**src/rtl/rename_freelist.sv**
```systemverilog
// rename_freelist: register-rename front end with speculative RAT, retirement RAT and circular free list.
// Optional feature macro RENAME_ZERO_REG_EN: arch reg 0 is hardwired to phys reg 0.
// Ports:
//   clk, rst                          clock, synchronous active-high reset
//   ren_valid/ren_ready               rename handshake
//   ren_ard, ren_rs1, ren_rs2         destination and source arch regs
//   ren_ps1, ren_ps2                  source phys mappings (pre-update RAT)
//   rob_alloc_en, rob_alloc_ok        ROB allocate strobe and ROB space
//   rob_ard, rob_prd_new, rob_prd_old ROB allocate payload
//   commit_valid, commit_ard,
//   commit_prd_new, commit_prd_old    ROB retire payload
//   commit_pop                        retire acknowledge
//   free_count                        free list occupancy
//   rrat_rd_idx, rrat_rd_data         retirement RAT debug read
module rename_freelist #(
   parameter int ARCH = 32,
   parameter int PHYS = 64,
   parameter int AW   = $clog2(ARCH),
   parameter int PW   = $clog2(PHYS)
) (
   input  logic          clk,
   input  logic          rst,
   input  logic          ren_valid,
   output logic          ren_ready,
   input  logic [AW-1:0] ren_ard,
   input  logic [AW-1:0] ren_rs1,
   input  logic [AW-1:0] ren_rs2,
   output logic [PW-1:0] ren_ps1,
   output logic [PW-1:0] ren_ps2,
   output logic          rob_alloc_en,
   input  logic          rob_alloc_ok,
   output logic [AW-1:0] rob_ard,
   output logic [PW-1:0] rob_prd_new,
   output logic [PW-1:0] rob_prd_old,
   input  logic          commit_valid,
   input  logic [AW-1:0] commit_ard,
   input  logic [PW-1:0] commit_prd_new,
   input  logic [PW-1:0] commit_prd_old,
   output logic          commit_pop,
   output logic [PW:0]   free_count,
   input  logic [AW-1:0] rrat_rd_idx,
   output logic [PW-1:0] rrat_rd_data
);
   logic [PW-1:0] rat  [ARCH];
   logic [PW-1:0] rrat [ARCH];
   logic [PW-1:0] fl   [PHYS];
   logic [PW-1:0] head, tail;
   logic [PW:0]   count;
   logic          zero_dst, pop, push, rrat_we;

   function automatic logic [PW-1:0] inc(input logic [PW-1:0] p);
      return (p == PW'(PHYS - 1)) ? '0 : p + 1'b1;
   endfunction

`ifdef RENAME_ZERO_REG_EN
   // reg 0 never owns a free-list entry, so it neither pops nor pushes
   assign zero_dst = (ren_ard == '0);
   assign push     = commit_pop && (commit_prd_old != '0);
   assign rrat_we  = commit_pop && (commit_ard != '0);
`else
   assign zero_dst = 1'b0;
   assign push     = commit_pop;
   assign rrat_we  = commit_pop;
`endif

   // readiness uses the registered count only; a same-cycle commit is not bypassed
   assign ren_ready    = !rst && rob_alloc_ok && (count != '0 || zero_dst);
   assign rob_alloc_en = ren_valid && ren_ready;
   assign pop          = rob_alloc_en && !zero_dst;
   assign rob_ard      = ren_ard;
   assign rob_prd_new  = zero_dst ? '0 : fl[head];
   assign rob_prd_old  = rat[ren_ard];
   assign ren_ps1      = rat[ren_rs1];
   assign ren_ps2      = rat[ren_rs2];
   assign commit_pop   = commit_valid && !rst;
   assign free_count   = count;
   assign rrat_rd_data = rrat[rrat_rd_idx];

   always_ff @(posedge clk) begin
      if (rst) begin
         for (int i = 0; i < ARCH; i++) begin
            rat[i]  <= PW'(i);
            rrat[i] <= PW'(i);
         end
         for (int i = 0; i < PHYS; i++)
            fl[i] <= PW'(i + ARCH);
         head  <= '0;
         tail  <= PW'(PHYS - ARCH);
         count <= (PW+1)'(PHYS - ARCH);
      end else begin
         if (pop) begin
            rat[ren_ard] <= fl[head];
            head         <= inc(head);
         end
         if (push) begin
            fl[tail] <= commit_prd_old;
            tail     <= inc(tail);
         end
         if (rrat_we)
            rrat[commit_ard] <= commit_prd_new;
         count <= count + (PW+1)'(push) - (PW+1)'(pop);
      end
   end

   // more free registers than PHYS-ARCH means the ROB returned a register twice
   a_no_overflow: assert property (@(posedge clk) disable iff (rst) count <= (PW+1)'(PHYS - ARCH));
endmodule

```
**config.mk**
```make
export PLATFORM = asap7
export DESIGN_NAME = rename_freelist
export DESIGN_NICKNAME = d
export VERILOG_FILES = /design/src/rtl/rename_freelist.sv
export SDC_FILE = /design/constraint.sdc
export NUM_CORES = 1
export LEC_CHECK = 0
export ABC_AREA = 0
export BUFFER_PORTS_ARGS = -buffer_cell BUFx2_ASAP7_75t_R
export CORE_UTILIZATION = 34
export CORNER = WC
export DETAILED_ROUTE_END_ITERATION = 8
export GPL_TIMING_DRIVEN = 0
export PLACE_DENSITY = 0.48
export SLEW_MARGIN = 40
export SYNTH_ARGS = -nofsm -noshare
export SYNTH_HDL_FRONTEND = slang
export SYNTH_SLANG_ARGS = --single-unit
```
**constraint.sdc**
```tcl
# times in ps, capacitances in fF
create_clock -name clk -period 1075 [get_ports clk]
set_input_delay 215 -clock clk [delete_from_list [all_inputs] [get_ports clk]]
set_output_delay 215 -clock clk [all_outputs]
set_load 0.5 [all_outputs]
```
# Yosys cells after proc, flatten, opt, wreduce, memory -nomap -nowiden
# Memories as Yosys holds them, arrays and structs flattened. A register that Yosys moved wholly into a read port is not among the register bits.
# Index checks and enable logic that the tools add are counted.
# op_classes
add_sub_neg	4
n_eq_ne	2
mux	21
reduce_logical	9
# op_table
cell	count
$mux 6	8
$reduce_or 6->1	3
$add 6x1->6 const B	2
$eq 6x6->1 const B	2
$mux 1	11
$mux 5	2
$add 7x1->7	1
$reduce_bool 7->1	1
$sub 7x1->7	1
$logic_and 1x1->1	4
$logic_not 1->1	1
# totals
register_bits	19
ram_bits	768
inputBits	42
output_inout_bits	45
memories	3
# mem_list
memory	depth	width	rd	rd_ports_with_merged_regs	wr	line	source
fl	64	6	1	1	64	46	logic [PW-1:0] fl [PHYS];
rat	32	6	3	0	32	44	logic [PW-1:0] rat [ARCH];
rrat	32	6	1	0	32	45	logic [PW-1:0] rrat [ARCH];

# Logic depth before layout (Yosys ltp)
# depth
word_depth	9
depth_mapped	14
mapped_depth_nobuf	12

# Worst setup path after synthesis
# OpenSTA, ideal clock, no wires.
# synth_timing
path_kind	input to output
from	in ren_ard[1]
to	out rob_prd_old[0]
arrival_time_ps	598.3
path_slack_ps	261.7
path_stages	8
path_cell_list	BUFx2 > BUFx2 > BUFx2 > BUFx2 > NAND2x1 > OA211x2 > OA21x2 > OR5x1
# synth_between
elab_chain_cells	1
# synth_lines
item	line	source
from (decl)	25	input logic [AW-1:0] ren_ard,
$mem_v2 32x6	--	
to (decl)	34	output logic [PW-1:0] rob_prd_old,
# Every way passes these cells.

==> flow_summary.toml <==
[global_routing]
overflow = 0
grt_max_degree = 22
grt_pass1_wl_um = 34340
grt_use_total_pct = 14.50
grt_pass1_vias = 44351

[worst_setup_path]
cp_top_family = "compound AO/OA/AOI/OAI gates"
crit_path_end_kind = "output port"
path_buf_inv = 4
path_max_fanout = 15
cp.arrival_ps = 854
cp.depth = 9
crit_path_cell_trace = "BUFx3, INVx2, AND2x2, BUFx2, OA211x2, OR5x1, OA22x2, AO22x2, BUFx2"
critPathKind = "reg2out"
worstPathRequired_ps = 860
rr_worst_depth = 10
rrSetupSlack_ps = 263
start_kind = "flip-flop"
cp_common_cell = "BUFx2"
max_stage_delay_ps = 91
cp_slowest_cell = "OR5x1"
critPathCapture = "rob_prd_new[4]"
r2r-end = "rat[19][4]"

[die]
die_w_um = 45.46
placementRows = 160
die_y_um = 45.46
num_io_pins = 87
fp.coreArea_um2 = 1876
initial_utilization_pct = 34.24
die_area_um2 = 2066

[pwr]
leakage_nw = 9735
ir_drop_uv = 2353
powerDensity_nw_per_um2 = 2372

[final_layout]
drive_gt1_share_pct = 36.86
stdcell_count = 5987
multi_input_area_um2 = 346.9
register_area_um2 = 231.2
diodes = 0
nets = 5592
areaGrowthSynthToFinish_pct = 6.980
design_area_um2 = 687.0
fillers = 9466

[timing]
setup_ws_ps = 5.550
finalHoldViolations = 0
drv_slew = 0
rsz0062_at_grt = "false"
fmax_ghz = 0.9351
tns_ps = 0
max-slew-margin-rel_pct = 39.29
post-route-period-util_pct = 99.48
setup_viol = 0
finalClockSkew_ps = 16.90
tightest_slew_ps = 194.3
min_period_ps = 1069

[clock_tree]
post-cts-setup-buffer-count = 0
cts_buffers = 49
htreeDepth = 2
worstSkewPairLatency_ps = 137
root_buffer = "BUFx16f"
clockBufferDepth = 3
tritoncts = "built"
clk_pin_slew_ps = 22
cts.sinks = 793

[flow_run]
cap_violations = 0

[synthesis]
syn_area_per_cell_um2 = 0.1183
synth-seq-cells = 793
synth_ff_type = "DFFHQNx1"
synth_xor_area_share_pct = 0.3497
synth_comb_area_leader = "compound AO/OA/AOI/OAI gates"
synth-seq-area-share_pct = 36.01
synth.distinct_cells = 43
syn-cell-area_um2 = 642.1
synthSimpleGateAreaFrac_pct = 23.15
synthArstFlopShare_pct = 0
syn_nets = 5470
synthCells = 5427
synth_compound_area_share_pct = 30.49
synth_adder_area_share_pct = 0.03179
ys_warn_count = 1

[hold_path]
min_path_type = "reg2reg"

[detailed_routing]
wirelength_m2_um = 10240
wirelength_um = 26130
dr_wl_m3_um = 12210
wl_m4_um = 2894
drc = 0
ant_nets = 0
drt-initial-drc-count = 1347
viasPerCell = 9.179
drt-pass1-iter-count = 6
vias = 54954
avgRoutedWirePerCell_um = 4.365

[placement]
post-place-cells = 5901
dp_hpwl_um = 18840
port_buffers = 70
place_ws_ps = 75.75
gp_congestion = 0.6677
place_area_um2 = 659.3

[status]
outcome = "complete, no violations"
area by class of cell:
class / instances / area share [%]
multi-input combinational: 3509 / 50.50
inverter: 656 / 4.187
sequential: 793 / 33.66
clock inverter: 10 / 0.2122
buffer: 467 / 5.106
timing repair buffer: 73 / 0.7895
tap: 401 / 1.702
clock buffer: 78 / 3.844
Yosys cell counts, types with 13 or more instances:
master	count	area share [%]
DFFHQNx1	793	36
OA21x2	728	12
INVx1	653	4.4
NAND2x1	636	8.7
OR3x1	540	7.4
OA211x2	533	9.7
BUFx2	435	4.9
AO21x1	294	4.0
AND3x1	258	3.5
OAI21x1	229	4.2
NOR2x1	63	0.86
AND2x2	61	0.83
OR2x2	30	0.41
BUFx3	25	0.34
OR5x1	24	0.44
OR4x1	21	0.33
XNOR2x2	13	0.32
layer usage:
layer,GRT usage [%],vias up
M4,4.946,469
M5,2.745,6
M2,34.26,31534
M6,0,2
M3,28.78,4147
M7,0,-
M1,-,18796
power breakdown:
part	internal (mW)	total [mW]	leakage [nW]	switching, mW
logic	0.0805	0.220	6840	0.132
clock network	0.433	0.705	602	0.271
registers	0.698	0.705	2290	0.00529
kinds of logic after synthesis:
family | Yosys count
and+or+nand+nor | 1666
buffers and inverters | 1125
xor gates and xnor gates | 14
AOI/OAI and AO/OA | 1828
DFF | 793
adders and majority gates | 1
how the worst min path moves through the flow:
stage          startpoint          to  slack [ps]  depth (start not counted)
2_1_floorplan  rat[16][4]  rat[16][4]          95                          2
3_3_place_gp    rat[4][2]   rat[4][2]          97                          2
3_5_place_dp   rat[16][4]  rat[16][4]          99                          2
4_1_cts           head[2]   flip-flop          98                          2
5_1_grt           head[2]   flip-flop          99                          2
6_report          head[2]   flip-flop          98                          2
tightest hold or removal path: stages (launching register included):
cell and delay, ps:
DFFHQNx1 79, OAI21x1 15, AND3x1 28
per-stage QoR:
| step | total power, mW | hold WS, ps | util [%] |
|---|---|---|---|
| finish | 1.630 | 98.22 | 36.63 |
| global route | 1.659 | 99.24 | 36.63 |
| CTS | 1.629 | 98.31 | 36.64 |
| detailed placement | 0.9434 | 99.26 | 35.15 |
| global placement | 0.9429 | 97.39 | 35.13 |
| floorplan | 0.8770 | 94.86 | - |
layout by cell type (no fill, tap or decap), drive strengths merged, types with 2 or more instances in the layout:
cell	n
AO33	6
OR4	21
AND4	2
NOR2	63
AO32	2
OA211	533
NAND2	646
AO21	298
OR2	30
AO22	4
OAI21	229
OA33	7
AND3	260
AND5	3
XNOR2	13
CKINVDC	2
AND2	71
NAND3	6
DFFHQN	793
OA31	8
OA21	728
OR3	540
OA22	8
INV	664
OR5	24
BUF	618
registers in the layout, indices dropped and copies added (netlist names), named ones only:
name / flops
head: 6
fl: 384
free_count: 7
rat: 192
tail: 6
rrat: 192
timing repair:
action / CTS / global route
endpoints found under the setup margin: 0 / 3
hold buffers: 0 / 0
resized for setup: 0 / 1
(Power assumes the default switching activity.)
